File: config.mk
export PLATFORM = asap7
export DESIGN_NAME = pc_fetch_unit
export DESIGN_NICKNAME = d
export VERILOG_FILES = /design/src/rtl/pc_fetch_unit.sv
export SDC_FILE = /design/constraint.sdc
export NUM_CORES = 1
export LEC_CHECK = 0
export BUFFER_PORTS_ARGS = -buffer_cell BUFx2_ASAP7_75t_R
export CORE_MARGIN = 1
export CORE_UTILIZATION = 55
export CORNER = TC
export DETAILED_ROUTE_END_ITERATION = 8
export GPL_ROUTABILITY_DRIVEN = 0
export PLACE_DENSITY = 0.88
export SLEW_MARGIN = 40
export SYNTH_ARGS = -nofsm -noshare
export SYNTH_HDL_FRONTEND = slang
export SYNTH_SLANG_ARGS = --single-unit
File: constraint.sdc
# times in ps, capacitances in fF
create_clock -name clk -period 812 [get_ports clk]
set_input_delay 40.6 -clock clk [delete_from_list [all_inputs] [get_ports clk]]
set_output_delay 40.6 -clock clk [all_outputs]
set_load 5 [all_outputs]
File: src/rtl/pc_fetch_unit.sv
// Program counter and fetch controller for the single-cycle RISC-V datapath.
// Drives the instruction ROM word address and gates the returned word by FSM state.
module pc_fetch_unit #(
    parameter int unsigned ADDR_BITS  = 5,
    parameter logic [31:0] RESET_PC   = 32'h0000_0000,
    parameter logic [31:0] HALT_INSTR = 32'h0000_0073,
    parameter logic [31:0] NOP_INSTR  = 32'h0000_0013
) (
    input  logic                 clk,
    input  logic                 rst_n,
    input  logic                 stall,
    input  logic                 redirect,
    input  logic [31:0]          redirect_pc,
    input  logic [31:0]          instr_in,
    output logic [ADDR_BITS-1:0] im_addr,
    output logic [31:0]          pc,
    output logic [31:0]          pc_plus4,
    output logic [31:0]          instr,
    output logic                 instr_valid,
    output logic                 halted,
    output logic                 fault,
    output logic [31:0]          retired
);

    typedef enum logic [1:0] {
        ST_BOOT,
        ST_RUN,
        ST_HALT
    } state_t;

    // One past the last ROM byte address; 33 bits so the compare never wraps.
    localparam logic [32:0] ROM_BYTES = 33'd4 << ADDR_BITS;

    state_t      state_q, state_d;
    logic [31:0] pc_q, pc_d;
    logic [31:0] retired_q, retired_d;
    logic        fault_q, fault_d;

    logic [31:0] next_pc;
    logic        next_bad;
    logic [31:0] retired_inc;

    assign pc_plus4    = pc_q + 32'd4;
    assign next_pc     = redirect ? redirect_pc : pc_plus4;
    assign next_bad    = (next_pc[1:0] != 2'b00) || ({1'b0, next_pc} >= ROM_BYTES);
    assign retired_inc = (retired_q == '1) ? retired_q : retired_q + 32'd1;

    always_comb begin
        state_d   = state_q;
        pc_d      = pc_q;
        retired_d = retired_q;
        fault_d   = fault_q;
        unique case (state_q)
            ST_BOOT: state_d = ST_RUN;
            ST_RUN: begin
                if (!stall) begin
                    retired_d = retired_inc;
                    if (instr_in == HALT_INSTR) begin
                        state_d = ST_HALT;
                    end else if (next_bad) begin
                        state_d = ST_HALT;
                        fault_d = 1'b1;
                    end else begin
                        pc_d = next_pc;
                    end
                end
            end
            ST_HALT: state_d = ST_HALT;
            default: state_d = ST_HALT;
        endcase
    end

    always_ff @(posedge clk or negedge rst_n) begin
        if (!rst_n) begin
            state_q   <= ST_BOOT;
            pc_q      <= RESET_PC;
            retired_q <= '0;
            fault_q   <= 1'b0;
        end else begin
            state_q   <= state_d;
            pc_q      <= pc_d;
            retired_q <= retired_d;
            fault_q   <= fault_d;
        end
    end

    assign pc          = pc_q;
    assign im_addr     = pc_q[ADDR_BITS+1:2];
    assign instr_valid = (state_q == ST_RUN);
    assign halted      = (state_q == ST_HALT);
    assign instr       = instr_valid ? instr_in : NOP_INSTR;
    assign fault       = fault_q;
    assign retired     = retired_q;

endmodule

# --- Word-level counts from Yosys, hierarchy flattened ---
# Index checks and enable logic that the tools add are counted.
# Widths: inputs -> output; s select.
totals:
  reg_bits: 67
  input_bits: 68
  output_inout_bits: 136
  elab_cells: 30
classes:
  addsub: 2
  magnitude_cmp: 1
  eq_ne: 6
  mux: 6
  bitwise: 4
  reduce_logical: 7
ops:
  columns: ["cell", "n"]
  rows:
  - ["$mux 32", 2]
  - ["$add 32x1->32 const B", 1]
  - ["$add 32x3->32 const B", 1]
  - ["$eq 32x32->1 const B", 1]
  - ["$eq 32x7->1 const B", 1]
  - ["$ge 32x8->1 const B", 1]
  - ["$reduce_and 4->1", 2]
  - ["$mux 2", 3]
  - ["$not 1->1", 4]
  - ["$pmux 2 s2", 1]
  - ["$ne 3x1->1 const B", 1]
  - ["$reduce_and 3->1", 1]
  - ["$eq 2x1->1 const B", 1]
  - ["$eq 2x2->1 const B", 1]
  - ["$logic_not 2->1", 1]
  - ["$ne 2x2->1 const B", 1]
  - ["$reduce_and 2->1", 1]
  - ["$reduce_bool 2->1", 1]
  - ["$logic_or 1x1->1", 1]

# --- Depth between registers and ports, before layout ---
# Gate-level depths: netlist of run 1.
depth:
  word_depth: 8
  depth_mapped: 13

# --- Least setup slack after synthesis of run 1 ---
# OpenSTA, ideal clock, no wires.
synth_path:
  kind: "reg-to-reg"
  startpoint: "reg pc_q[2] (netlist: pc[2])"
  endpoint: "reg pc_q[22] (netlist: pc[22])"
  setup_ps: 8.5
  t_arrival_ps: 460.7
  setup_slack_ps: 342.7
  stages_incl_launch_ff: 12
  n_path_buf: 3
  path_cell_list: "DFFASRHQNx1 -> OR5x1 -> BUFx6f -> NOR3x1 -> AO211x2 -> AND5x1 -> AND5x1 -> AND5x2 -> AND3x1 -> BUFx6f -> BUFx12f -> NOR2x2"
synth_via:
  elab_chain_cells: 6
synth_lines:
  columns: ["element", "line", "source"]
  rows:
  - ["from (decl)", "35", "logic [31:0] pc_q, pc_d;"]
  - ["from (signal assigned)", "81", "pc_q <= pc_d;"]
  - ["$add 32x3->32 *", "43", "assign pc_plus4 = pc_q + 32'd4;"]
  - ["$mux 32 *", "44", "assign next_pc = redirect ? redirect_pc : pc_plus4;"]
  - ["$ge 32x8->1", "45", "assign next_bad = (next_pc[1:0] != 2'b00) || ({1'b0, next_pc} >= ROM_BYTES);"]
  - ["$logic_or 1x1->1", "45", null]
  - ["$not 1->1 (no line)", null, null]
  - ["$reduce_and 4->1 (no line)", null, null]
# Mark *: on every way between the ends. The rest lies on a longest branch, timed or not.
# A chain may end at the register's enable or synchronous reset.

# --- Worst setup path in the final report of run 1 ---
layout_path:
  startpoint: "reg pc_q[2] (netlist: pc[2])"
  endpoint: "reg pc_q[18] (netlist: pc[18])"
# The elaborated chain is that of the path after synthesis.

==> results.txt, run 1 <==
----------------------------------------------------
[Power and ir drop]
  Power per Cell Area ... 1770 nW/um^2
  Total leakage power ... 0.08704 uW
  Net switching power ... 41.84 uW
  P_int ... 114.1 uW
  Fraction of power consumed by combinational cells ... 10.6%
  Worst ir drop on vdd ... 0.001049 V
  Clock Power Share ... 43.9%
  Switching share of total power ... 26.82%
  Proportion of power drawn by flip-flops and latches ... 45.5%

[Global route]
  Overflow left after global routing ... 0
  Number of global-route vias before repair ... 5421
  Overall fraction of global-route tracks in use ... 12.14%
  Maximum number of pins on one net before global-route repair ... 32
  Wire length of the first global-routing pass ... 2650 microns

[Die]
  Initial standard-cell utilization of the core ... 56.61%
  Die X-Extent ... 13.07 microns
  Count of pins on the block boundary ... 204
  Placeable core area ... 119.0 sq um
  Num rows ... 40
  Full die area ... 170.7 sq um
  Height of the die ... 13.07 microns

[Routing]
  Routed wire length ... 1699 microns
  Mean number of vias per cell ... 6.827
  Via Count ... 5680
  Max Used Layer ... M5
  Number of nets with antenna violations after detailed routing ... 0
  Count of unresolved DRC violations after routing ... 0
  Number of DRC violations after detailed-routing iteration 0 ... 65
  Detailed-router iteration count before antenna repair ... 4
  Routed M3 length ... 797 microns
  WL/cell ... 2.042 microns
  Routed wire length on M4 ... 236 microns
  M2 routed wirelength after detailed routing ... 553 microns

[Clock network]
  CTS buffer count ... 9
  Number of setup buffers added after CTS ... 0
  Hold-fix buffers at CTS ... 1
  Clock sinks ... 67
  CTS tree ... built
  Clock insertion delay at the later pin of the skew report ... 63 ps
  H-tree Lvls ... 3
  Clock buffer depth ... 2
  Root cell of the clock tree ... BUFx4_ASAP7_75t_R
  Clock transition at path regs ... 20 ps
  Gates resized, CTS repair ... 0

[Final layout]
  Total area of sequential cells ... 25.40 sq um
  Commonest cells after routing, fill and taps aside ... 205 x BUFx2_ASAP7_75t_R, 78 x INVx1_ASAP7_75t_R, 67 x DFFASRHQNx1_ASAP7_75t_R, 67 x TIEHIx1_ASAP7_75t_R, 38 x XNOR2x2_ASAP7_75t_R
  Filler cell count ... 594
  Share of the core filled with cells ... 74.11%
  Nets ... 817
  Count of inserted antenna diode cells ... 0
  Share of final-layout standard cells stronger than drive strength 1 ... 46.28%
  Area delta synth->final ... 30.92%
  Area of the multi-input gates ... 35.62 sq um
  Most frequent standard cell in the layout excluding fill and tap cells ... BUFx2_ASAP7_75t_R

[STA]
  Max-slew headroom ... 50.26%
  Post-route fraction of the period consumed by the critical path ... 71.45%
  Total negative setup slack ... 0 ps
  Top achievable clock speed ... 1.724 GHz
  Post-layout min period ... 580.1 ps
  Unrepaired setup endpoints after global routing ... no
  Final Max Slew Viols ... 0
  # setup viols final ... 0
  Number of hold-slack violations in the final timing report ... 0
  Hold Worst Slack ... 9.971 ps
  Worst-margin pin slew ... 159.2 ps
  Final worst clock skew ... 4.925 ps

[Logic synthesis]
  Synth warn ... 1
  Instance count of the mapped netlist ... 486
  Share of synthesized flip-flops with an asynchronous set or reset ... 100.0%
  Synth Cell Area ... 67.35 sq um
  Flip-flop cell with the highest count after synthesis ... DFFASRHQNx1_ASAP7_75t_R
  Count of cell types in the netlist ... 36
  Count of state elements after synthesis ... 67
  Proportion of synthesized chip area in sequential cells ... 37.71%
  Mean cell area of the mapped netlist ... 0.1386 sq um

[Worst setup path]
  Arrival time reported for the critical path endpoint ... 625 ps
  Kind of start point of the critical path ... flop
  Crit Path Max Fanout ... 13
  Kind of end point of the critical path ... flop
  Required time worst endpoint ... 857 ps
  Category of the most critical setup path ... flop to flop

[Outcome]
  Status ... completed

[Placement]
  Port-buffer cells ... 203
  Placed wire-length estimate after detailed placement ... 1383 microns

[Hold path]
  Worst hold path type ... primary input to flop

[Job]
  Max-cap check violation count ... 0

----------------------------------------------------
[layer usage]
layer / track usage, % / vias to the layer above
M5: 4.770 / 0
M1: - / 2078
M6: 0 / 0
M2: 26.39 / 2976
M3: 23.33 / 492
M4: 5.524 / 134
M7: 0 / -
[final cells by class]
| cell class | instances | area share [%] |
|---|---|---|
| Clock buffer | 13 | 1.786 |
| Clock inverter | 1 | 0.08269 |
| Inverter | 78 | 3.870 |
| Multi-Input combinational cell | 312 | 40.40 |
| Sequential cell | 67 | 28.81 |
| Tap cell | 80 | 2.646 |
| Tie cell | 67 | 3.324 |
| Timing Repair Buffer | 214 | 19.08 |
[synth_stat cells, types with 8 or more instances]
cell	count	area share [%]
AO21x1_ASAP7_75t_R	14	1.8
BUFx2_ASAP7_75t_R	19	2.1
OAI21x1_ASAP7_75t_R	8	1.4
OR2x2_ASAP7_75t_R	15	1.9
OR4x1_ASAP7_75t_R	26	3.9
NOR2x1_ASAP7_75t_R	32	4.2
AND2x2_ASAP7_75t_R	16	2.1
AND3x1_ASAP7_75t_R	34	4.4
AOI21x1_ASAP7_75t_R	10	1.7
OR3x1_ASAP7_75t_R	33	4.3
OA21x2_ASAP7_75t_R	14	2.1
XNOR2x2_ASAP7_75t_R	38	9.0
DFFASRHQNx1_ASAP7_75t_R	67	38
OR5x1_ASAP7_75t_R	13	2.3
INVx1_ASAP7_75t_R	78	5.1
NOR2x2_ASAP7_75t_R	20	4.3
[registers in the layout (all words and copies together) (netlist names)]
| register | cells |
|---|---|
| pc | 32 |
| fault | 1 |
| retired | 32 |
| state_q | 2 |
[final timing paths]
path,start,end,slack [ps],depth (start not counted)
max in group asynchronous,rst_n,pc[24],731,4
setup / recovery,pc[2],pc[18],232,11
hold reg to reg,retired[29],retired[29],61,1
min in group asynchronous,rst_n,pc[2],10,3
hold / removal,stall,state_q[1],10,3
setup reg to reg,pc[2],pc[18],232,11
[worst max-delay path, stage by stage, from the launching register on]
cell                     delay, ps
DFFASRHQNx1_ASAP7_75t_R         79
OR5x1_ASAP7_75t_R               85
OR3x1_ASAP7_75t_R               78
OR3x1_ASAP7_75t_R               55
XNOR2x2_ASAP7_75t_R             36
OA31x2_ASAP7_75t_R              28
AOI221x1_ASAP7_75t_R            52
AND3x1_ASAP7_75t_R              39
BUFx3_ASAP7_75t_R               27
BUFx16f_ASAP7_75t_R             29
BUFx16f_ASAP7_75t_R             30
NOR2x2_ASAP7_75t_R              11
[through the flow]
| stage | total power, uW | setup WS [ps] | instances | area (sq um) |
|---|---|---|---|---|
| after floorplan | 79.68 | 342.7 | 552 | 70.23 |
| after global placement | 88.27 | 246.1 | 809 | 84.67 |
| after detailed placement | 89.38 | 232.2 | 813 | 85.51 |
| after CTS | 156.5 | 229.8 | 828 | 87.23 |
| after global routing | 160.7 | 215.9 | 832 | 88.17 |
| final | 156.0 | 231.9 | 832 | 88.17 |
[power by group through the flow]
stage / sequential [uW] / combinational (uW) / clock (uW)
global placement: 73.3 / 15.0 / 0
CTS: 71.0 / 16.3 / 69.2
floorplan: 73.3 / 6.41 / 0
finish: 71.0 / 16.6 / 68.4
detailed placement: 73.2 / 16.1 / 0
global route: 71.0 / 17.5 / 72.3
[cells by family after synthesis]
| family | share of synthesized area, % |
|---|---|
| buffers and inverters | 9.331 |
| AND/OR/NAND/NOR | 30.66 |
| AO/OA/AOI/OAI | 12.69 |
| other | 0.06495 |
| XOR/XNOR | 9.548 |
| flip-flops | 37.71 |
Power figures use the tool's default switching activity.
==> run 2, diff against run 1 <==
Settings changed: CORE_UTILIZATION 55 to 46, PLACE_DENSITY 0.88 to 0.79.
Clock period 812 ps to 500 ps, I/O delays scaled along.
==> run 2 against run 1 <==
The flow now finishes with violations (hold timing). Critical endpoint is now pc[24]. Sequential cell count did not move. Critical path depth fell by 1. Wire length fell by 2.5%. Final area rose by 0.43%. Critical path type unchanged.
==> results.txt, run 2 (synthesis results as in run 1) <==
----------------------------------------------------
[STA]
  Worst-margin pin slew ... 159.2 ps (+0.02863 ps)
  Final worst clock skew ... 4.307 ps (-0.6184 ps)
  Worst Slack Setup Final ... 18.15 ps (-213.7 ps)
  Total negative setup slack ... 0 ps (unchanged)
  # setup viols final ... 0 (unchanged)
  Hold Worst Slack ... -2.516 ps (-12.49 ps)
  Final Max Slew Viols ... 0 (unchanged)
  Top achievable clock speed ... 2.075 GHz (+20%)
  Post-layout min period ... 481.8 ps (-98.29 ps)
  Unrepaired setup endpoints after global routing ... no
  Post-route fraction of the period consumed by the critical path ... 96.37% (+25 points)
  Number of hold-slack violations in the final timing report ... 3 (+3)
  Max-slew headroom ... 50.25% (about the same)

[Global route]
  Overall fraction of global-route tracks in use ... 10.08% (-2.1 points)
  M3 routing resource usage after global routing ... 19.14% (-4.2 points)
  Busiest layer in global routing ... M2
  Maximum number of pins on one net before global-route repair ... 35 (+9.4%)
  Number of global-route vias before repair ... 5378 (-0.79%)
  Overflow left after global routing ... 0 (unchanged)
  M2 layer usage reported by global route ... 22.11% (-4.3 points)
  Routing usage on M4 ... 4.148% (-1.4 points)
  Wire length of the first global-routing pass ... 2564 microns (-3.2%)

[Worst setup path]
  Kind of end point of the critical path ... flop
  Stages on worst setup path ... 10 (-1)
  CP cell instances ... OR5x1 -> OR3x1 -> BUFx3 -> NOR2x1 -> OR3x1 -> AND5x1 -> AND5x2 -> AND3x1 -> BUFx10 -> NOR2x2
  Category of the most critical setup path ... flop to flop
  Worst R2R Path Depth ... 10 (-1)
  Kind of cell with the highest combined delay on the critical path ... simple AND/OR/NAND/NOR gates
  Critical path's slowest cell ... DFFASRHQNx1_ASAP7_75t_R
  Most repeated library cell on the critical path ... OR3x1_ASAP7_75t_R
  Capture point of the critical path ... pc[24]
  Crit Path Max Fanout ... 26 (+13)
  Critical path origin ... pc[2]
  WP buf/inv ... 2 (-1)
  Required time worst endpoint ... 554 ps (-303 ps)
  Register-to-register setup slack ... 18 ps (-214 ps)
  Delay of the slowest cell on the worst path ... 80 ps (-6 ps)
  Source of the worst register-to-register timing path ... pc[2]
  Worst reg2reg path endpoint ... pc[24]
  Arrival time reported for the critical path endpoint ... 536 ps (-89 ps)
  Kind of start point of the critical path ... flop

[Routing]
  Number of nets with antenna violations after detailed routing ... 0 (unchanged)
  Via Count ... 5515 (-2.9%)
  WL/cell ... 1.940 microns (-5.0%)
  Count of unresolved DRC violations after routing ... 0 (unchanged)
  Detailed-router iteration count before antenna repair ... 3 (-1)
  Mean number of vias per cell ... 6.458 (-5.4%)
  Routed wire length ... 1657 microns (-2.5%)
  Number of DRC violations after detailed-routing iteration 0 ... 150 (+130%)

[Clock network]
  Number of setup buffers added after CTS ... 0 (unchanged)
  Clock transition at path regs ... 23 ps (+3 ps)
  Clock insertion delay at the later pin of the skew report ... 63 ps (about the same)
  CTS tree ... built
  Gates resized, CTS repair ... 0 (unchanged)
  Clock sinks ... 67 (unchanged)
  Root cell of the clock tree ... BUFx4_ASAP7_75t_R
  Clock buffer depth ... 2 (unchanged)
  H-tree Lvls ... 3 (unchanged)
  CTS buffer count ... 9 (unchanged)

[Placement]
  Port-buffer cells ... 203 (unchanged)
  Post-Place Setup Slack ... 38.07 ps (-194.2 ps)
  Placed wire-length estimate after detailed placement ... 1366 microns (-1.2%)
  Total cell area at the placement stage ... 86.77 sq um (+1.5%)

[Die]
  Placeable core area ... 143.1 sq um (+20%)
  Initial standard-cell utilization of the core ... 47.07% (-9.5 points)
  Height of the die ... 14.10 microns (+7.9%)
  Die X-Extent ... 14.10 microns (+7.9%)
  Full die area ... 198.8 sq um (+16%)
  Num rows ... 44 (+10%)
  Count of pins on the block boundary ... 204 (unchanged)

[Final layout]
  Share of final-layout standard cells stronger than drive strength 1 ... 47.26% (+0.98 points)
  Most frequent standard cell in the layout excluding fill and tap cells ... BUFx2_ASAP7_75t_R
  Area delta synth->final ... 31.48%
  Finished layout cell area ... 88.54 sq um (+0.43%)
  Count of inserted antenna diode cells ... 0 (unchanged)
  Commonest cells after routing, fill and taps aside ... 206 x BUFx2_ASAP7_75t_R, 78 x INVx1_ASAP7_75t_R, 67 x DFFASRHQNx1_ASAP7_75t_R, 67 x TIEHIx1_ASAP7_75t_R, 38 x XNOR2x2_ASAP7_75t_R
  Nets ... 830 (+1.6%)

[Outcome]
  Status ... complete, but fails checks
  Violations in the final reports ... hold timing

[Power and ir drop]
  Power per Cell Area ... 2829 nW/um^2 (+60%)
  Total leakage power ... 0.08687 uW (-0.19%)
  Worst ir drop on vdd ... 0.001088 V (+3.7%)

[Hold path]
  Worst hold path type ... primary input to async pin

[Job]
  Max-cap check violation count ... 0 (unchanged)

----------------------------------------------------
==> run 2: worst register-to-register path, delay by kind of cell (launching register included) <==
family / cells / stage delay, ps
AND/OR/NAND/NOR: 8 / 321
flip-flops: 1 / 80
buffers and inverters: 2 / 73
==> run 2: cell type report <==
| class | count | area (sq um) |
|---|---|---|
| fillers | 760 | 54.51 |
| multi-input cells | 312 | 35.62 |
| flip-flops and latches | 67 | 25.40 |
| repair buffers | 227 | 16.99 |
| inverters | 78 | 3.412 |
| tie cells | 67 | 2.931 |
| well taps | 88 | 2.566 |
| clock buffers | 12 | 1.371 |
| clock inverters | 3 | 0.2624 |
==> run 2: how the worst min path moves through the flow <==
| stage | endpoint | start |
|---|---|---|
| 4_1_cts | fault | rst_n |
| 3_3_place_gp | fault | rst_n |
| 5_1_grt | fault | rst_n |
| 2_1_floorplan | fault | rst_n |
| 6_report | fault | rst_n |
| 3_5_place_dp | fault | rst_n |
==> run 2: where the power goes <==
| part | switching [uW] | internal, uW | total, uW | leakage, uW |
|---|---|---|---|---|
| registers | 0.0318 | 115 | 115 | 0.0121 |
| logic | 14.7 | 10.8 | 25.5 | 0.0727 |
| clock network | 57.5 | 52.2 | 110 | 0.00200 |
==> run 2: metrics by stage <==
| stage | util (%) | instances | power (uW) |
|---|---|---|---|
| final | 61.89 | 854 | 250.5 |
| after CTS | 61.89 | 854 | 252.1 |
| after floorplan | - | 552 | 129.4 |
| after global routing | 61.89 | 854 | 258.6 |
| after detailed placement | 60.65 | 837 | 143.8 |
| after global placement | 60.65 | 837 | 143.6 |
==> run 2: layer usage <==
metal  share of wire [%]  routed length (microns)  vias up
M7                     0                        0        -
M6                     0                        0        0
M5                   6.3                      105        0
M4                    13                      209      131
M3                    46                      756      403
M2                    35                      586     2875
M1                     -                        -     2106
==> run 2: what timing repair did <==
action | 4_1_cts | 5_1_grt
setup endpoints to repair | 0 | 0
hold endpoints to repair | 34 | 0
hold buffers | 2 | 0
==> run 3, diff against run 2 <==
Settings changed: ABC_AREA set to 1, ABC_CLOCK_PERIOD_IN_PS set to 500, CORE_UTILIZATION 46 to 48, GPL_TIMING_DRIVEN set to 0, PLACE_DENSITY 0.79 to 0.8.
==> run 3 against run 2 <==
The run now ends clean. Setup slack worse by 2.6 ps. Worst hold slack better by 9.5 ps. Critical path type unchanged. Clock skew is 0.057 ps higher. Sequential share of layout area is 3.7 points lower. Largest power group is now clock. Clock power hardly changed. Via count is 12% higher. Synthesized cell count is 34% higher. Wire length is 5.2% higher. Final area is 15% higher. Maximum frequency is 0.54% lower.
==> results.txt, run 3 <==
----------------------------------------------------
[Outcome]
  Status ... completed

[Final layout]
  Final standard cell count with taps included and fillers excluded ... 1035 (+21%)
  Count of inserted antenna diode cells ... 0 (unchanged)
  Commonest cells after routing, fill and taps aside ... 225 x BUFx2_ASAP7_75t_R, 115 x INVx1_ASAP7_75t_R, 102 x NOR2x1_ASAP7_75t_R
  Nets ... 1005 (+21%)
  Filler cell count ... 963 (+27%)
  Area of the multi-input gates ... 45.80 sq um (+29%)
  Share of final-layout standard cells stronger than drive strength 1 ... 39.00% (-8.3 points)
  Area delta synth->final ... 29.12%
  Total area of sequential cells ... 25.40 sq um (unchanged)
  Most frequent standard cell in the layout excluding fill and tap cells ... BUFx2_ASAP7_75t_R

[Die]
  Placeable core area ... 161.7 sq um (+13%)
  Count of pins on the block boundary ... 204 (unchanged)
  Initial standard-cell utilization of the core ... 48.76% (+1.7 points)
  Die X-Extent ... 14.82 microns (+5.1%)
  Num rows ... 47 (+6.8%)
  Height of the die ... 14.82 microns (+5.1%)
  Full die area ... 219.5 sq um (+10%)

[STA]
  Top achievable clock speed ... 2.064 GHz (-0.54%)
  Post-layout min period ... 484.5 ps (+2.639 ps)
  Worst-margin pin slew ... 101.3 ps (-57.87 ps)
  Hold Worst Slack ... 7.017 ps (+9.534 ps)
  Number of hold-slack violations in the final timing report ... 0 (-3)
  Post-route fraction of the period consumed by the critical path ... 96.90% (+0.53 points)
  Final Max Slew Viols ... 0 (unchanged)
  Max-slew headroom ... 68.34% (+18 points)
  Unrepaired setup endpoints after global routing ... no
  Total negative setup slack ... 0 ps (unchanged)
  Final worst clock skew ... 4.364 ps (+0.05686 ps)
  # setup viols final ... 0 (unchanged)

[Clock network]
  Clock buffer depth ... 2 (unchanged)
  Clock transition at path regs ... 23 ps (about the same)
  CTS tree ... built
  H-tree Lvls ... 3 (unchanged)
  Clock insertion delay at the later pin of the skew report ... 63 ps (about the same)
  CTS buffer count ... 9 (unchanged)
  Clock sinks ... 67 (unchanged)
  Root cell of the clock tree ... BUFx4_ASAP7_75t_R

[Job]
  Max-cap check violation count ... 0 (unchanged)

[Logic synthesis]
  Flip-flop cell with the highest count after synthesis ... DFFASRHQNx1_ASAP7_75t_R
  Synth Cell Area ... 78.85 sq um (+17%)
  Proportion of synthesized chip area in sequential cells ... 32.21% (-5.5 points)
  Count of cell types in the netlist ... 33 (-8.3%)
  Share of synthesized flip-flops with an asynchronous set or reset ... 100.0% (unchanged)
  Synth warn ... 1 (unchanged)
  Cell type contributing the most total cell area after synthesis ... DFFASRHQNx1_ASAP7_75t_R
  Instance count of the mapped netlist ... 650 (+34%)
  Most common cell in the synthesized netlist ... INVx1_ASAP7_75t_R
  Dominant cells by area after synthesis ... DFFASRHQNx1_ASAP7_75t_R 32%, NOR2x1_ASAP7_75t_R 11%, NAND2x1_ASAP7_75t_R 7.1%
  Mean cell area of the mapped netlist ... 0.1213 sq um (-12%)
  List of most frequent post-synthesis cells ... 115 x INVx1_ASAP7_75t_R, 102 x NOR2x1_ASAP7_75t_R, 67 x DFFASRHQNx1_ASAP7_75t_R
  Share of Yosys cell area claimed by the top area cell type ... 32.21% (-5.5 points)
  Count of state elements after synthesis ... 67 (unchanged)

[Worst setup path]
  Most repeated library cell on the critical path ... NOR2x2_ASAP7_75t_R
  Kind of cell with the highest combined delay on the critical path ... simple AND/OR/NAND/NOR gates
  Arrival time reported for the critical path endpoint ... 530 ps (-6 ps)
  Kind of end point of the critical path ... flop
  Category of the most critical setup path ... flop to flop
  Source of the worst register-to-register timing path ... pc[2]
  Kind of start point of the critical path ... flop
  Critical path's slowest cell ... DFFASRHQNx1_ASAP7_75t_R
  Delay of the slowest cell on the worst path ... 91 ps (+11 ps)
  Required time worst endpoint ... 546 ps (-9 ps)
  Crit Path Max Fanout ... 10 (-62%)
  Worst reg2reg path endpoint ... pc[4]
  Worst R2R Path Depth ... 14 (+4)
  WP buf/inv ... 1 (-1)
  Register-to-register setup slack ... 16 ps (-3 ps)
  CP cell instances ... NOR2x2 -> NAND2x2 -> NOR2x2 -> NAND2x2 -> OR2x4 -> NAND2x1 -> AOI21x1 -> NOR3x1 -> NAND2x1 -> NOR2x1 -> NAND3x2 -> BUFx12f -> NOR2x2 -> NOR2x2

[Routing]
  Count of unresolved DRC violations after routing ... 0 (unchanged)
  Mean number of vias per cell ... 5.942 (-8.0%)
  Number of nets with antenna violations after detailed routing ... 0 (unchanged)
  WL/cell ... 1.684 microns (-13%)
  Via Count ... 6150 (+12%)
  Number of DRC violations after detailed-routing iteration 0 ... 98 (-35%)
  Routed wire length ... 1743 microns (+5.2%)
  Detailed-router iteration count before antenna repair ... 4 (+1)

[Global route]
  Overflow left after global routing ... 0 (unchanged)
  Number of global-route vias before repair ... 5944 (+11%)
  Wire length of the first global-routing pass ... 2745 microns (+7.1%)
  Overall fraction of global-route tracks in use ... 9.882% (-0.20 points)
  Maximum number of pins on one net before global-route repair ... 26 (-26%)

[Placement]
  Port-buffer cells ... 203 (unchanged)
  Placed instance count ... 1015 (+21%)
  Placed wire-length estimate after detailed placement ... 1517 microns (+11%)

[Power and ir drop]
  Power per Cell Area ... 2375 nW/um^2 (-16%)
  Total leakage power ... 0.08942 uW (+2.9%)
  Worst ir drop on vdd ... 0.001433 V (+32%)

[Hold path]
  Endpoint, Worst Hold ... state_q[0]
  Worst Hold Launch ... stall
  Worst hold path type ... primary input to flop
  Hold path depth ... 4

----------------------------------------------------
## run 3: changes by cell type after synthesis, moves of 28 or more
| cell | delta |
|---|---|
| XNOR2x2_ASAP7_75t_R | -38 |
| XOR2x2_ASAP7_75t_R | +28 |
| OR3x1_ASAP7_75t_R | -29 |
| INVx1_ASAP7_75t_R | +37 |
| AND2x2_ASAP7_75t_R | +39 |
| NAND2x1_ASAP7_75t_R | +59 |
| NOR2x1_ASAP7_75t_R | +70 |
| AOI21x1_ASAP7_75t_R | +35 |
## run 3: cells by family after synthesis
family	count (synthesis)	synth area share [%]
other cells	1	0.05547
buf+inv	142	9.652
xor+xnor	29	5.899
flops	67	32.21
compound gates	85	12.19
simple gates	326	40.00
## run 3: worst max-delay path by stage
| stage | from | end | cells after the start |
|---|---|---|---|
| floorplan | pc[2] | pc[5] | 15 |
| global placement | pc[2] | pc[6] | 14 |
| detailed placement | pc[2] | pc[6] | 14 |
| CTS | pc[2] | pc[4] | 14 |
| global route | pc[2] | pc[4] | 14 |
| finish | pc[2] | pc[4] | 14 |
## run 3: power breakdown
| group | internal, uW | leakage [uW] | switching [uW] |
|---|---|---|---|
| Sequential | 93.4 | 0.0102 | 0 |
| Combinational | 17.5 | 0.0773 | 24.2 |
| Clock | 45.9 | 0.00192 | 60.9 |
## run 3: timing repair
| action | CTS | global route |
|---|---|---|
| setup buffers | 0 | 0 |
| endpoints found under the hold margin | 25 | 0 |
| resized for setup | 0 | 0 |
| endpoints found under the setup margin | 0 | 0 |
| hold buffers | 5 | 0 |
## run 3: final cells by class
cell class / instances / share of cell area, %
plain buffers: 26 / 2.477
clock buffers: 10 / 1.103
clock inverters: 5 / 0.4439
inverters: 116 / 4.998
multi-input cells: 440 / 44.98
flip-flops and latches: 67 / 24.95
well taps: 94 / 2.692
tie cells: 67 / 2.878
repair buffers: 210 / 15.48
## run 3: worst min-delay path, cell delays in order
cell                 delay, ps
BUFx2_ASAP7_75t_R           15
BUFx2_ASAP7_75t_R           17
NOR2x1_ASAP7_75t_R          14
AOI21x1_ASAP7_75t_R         13
## run 3: per-layer routing
| metal | up-vias | wire (microns) | track usage [%] |
|---|---|---|---|
| M1 | 2497 | - | - |
| M7 | - | 0 | 0 |
| M6 | 0 | 0 | 0 |
| M3 | 390 | 822 | 19.92 |
| M4 | 117 | 230 | 4.373 |
| M5 | 0 | 92 | 3.041 |
| M2 | 3146 | 598 | 21.03 |
## run 3: through the flow
step	total power (uW)	utilization, %	area [sq um]	setup slack (ps)
3_5_place_dp	137.3	61.76	99.87	20.08
5_1_grt	251.0	62.96	101.8	0.3532
2_1_floorplan	120.7	-	81.74	39.66
4_1_cts	243.6	62.96	101.8	15.97
3_3_place_gp	135.7	61.39	99.28	20.44
6_report	241.8	62.96	101.8	15.51
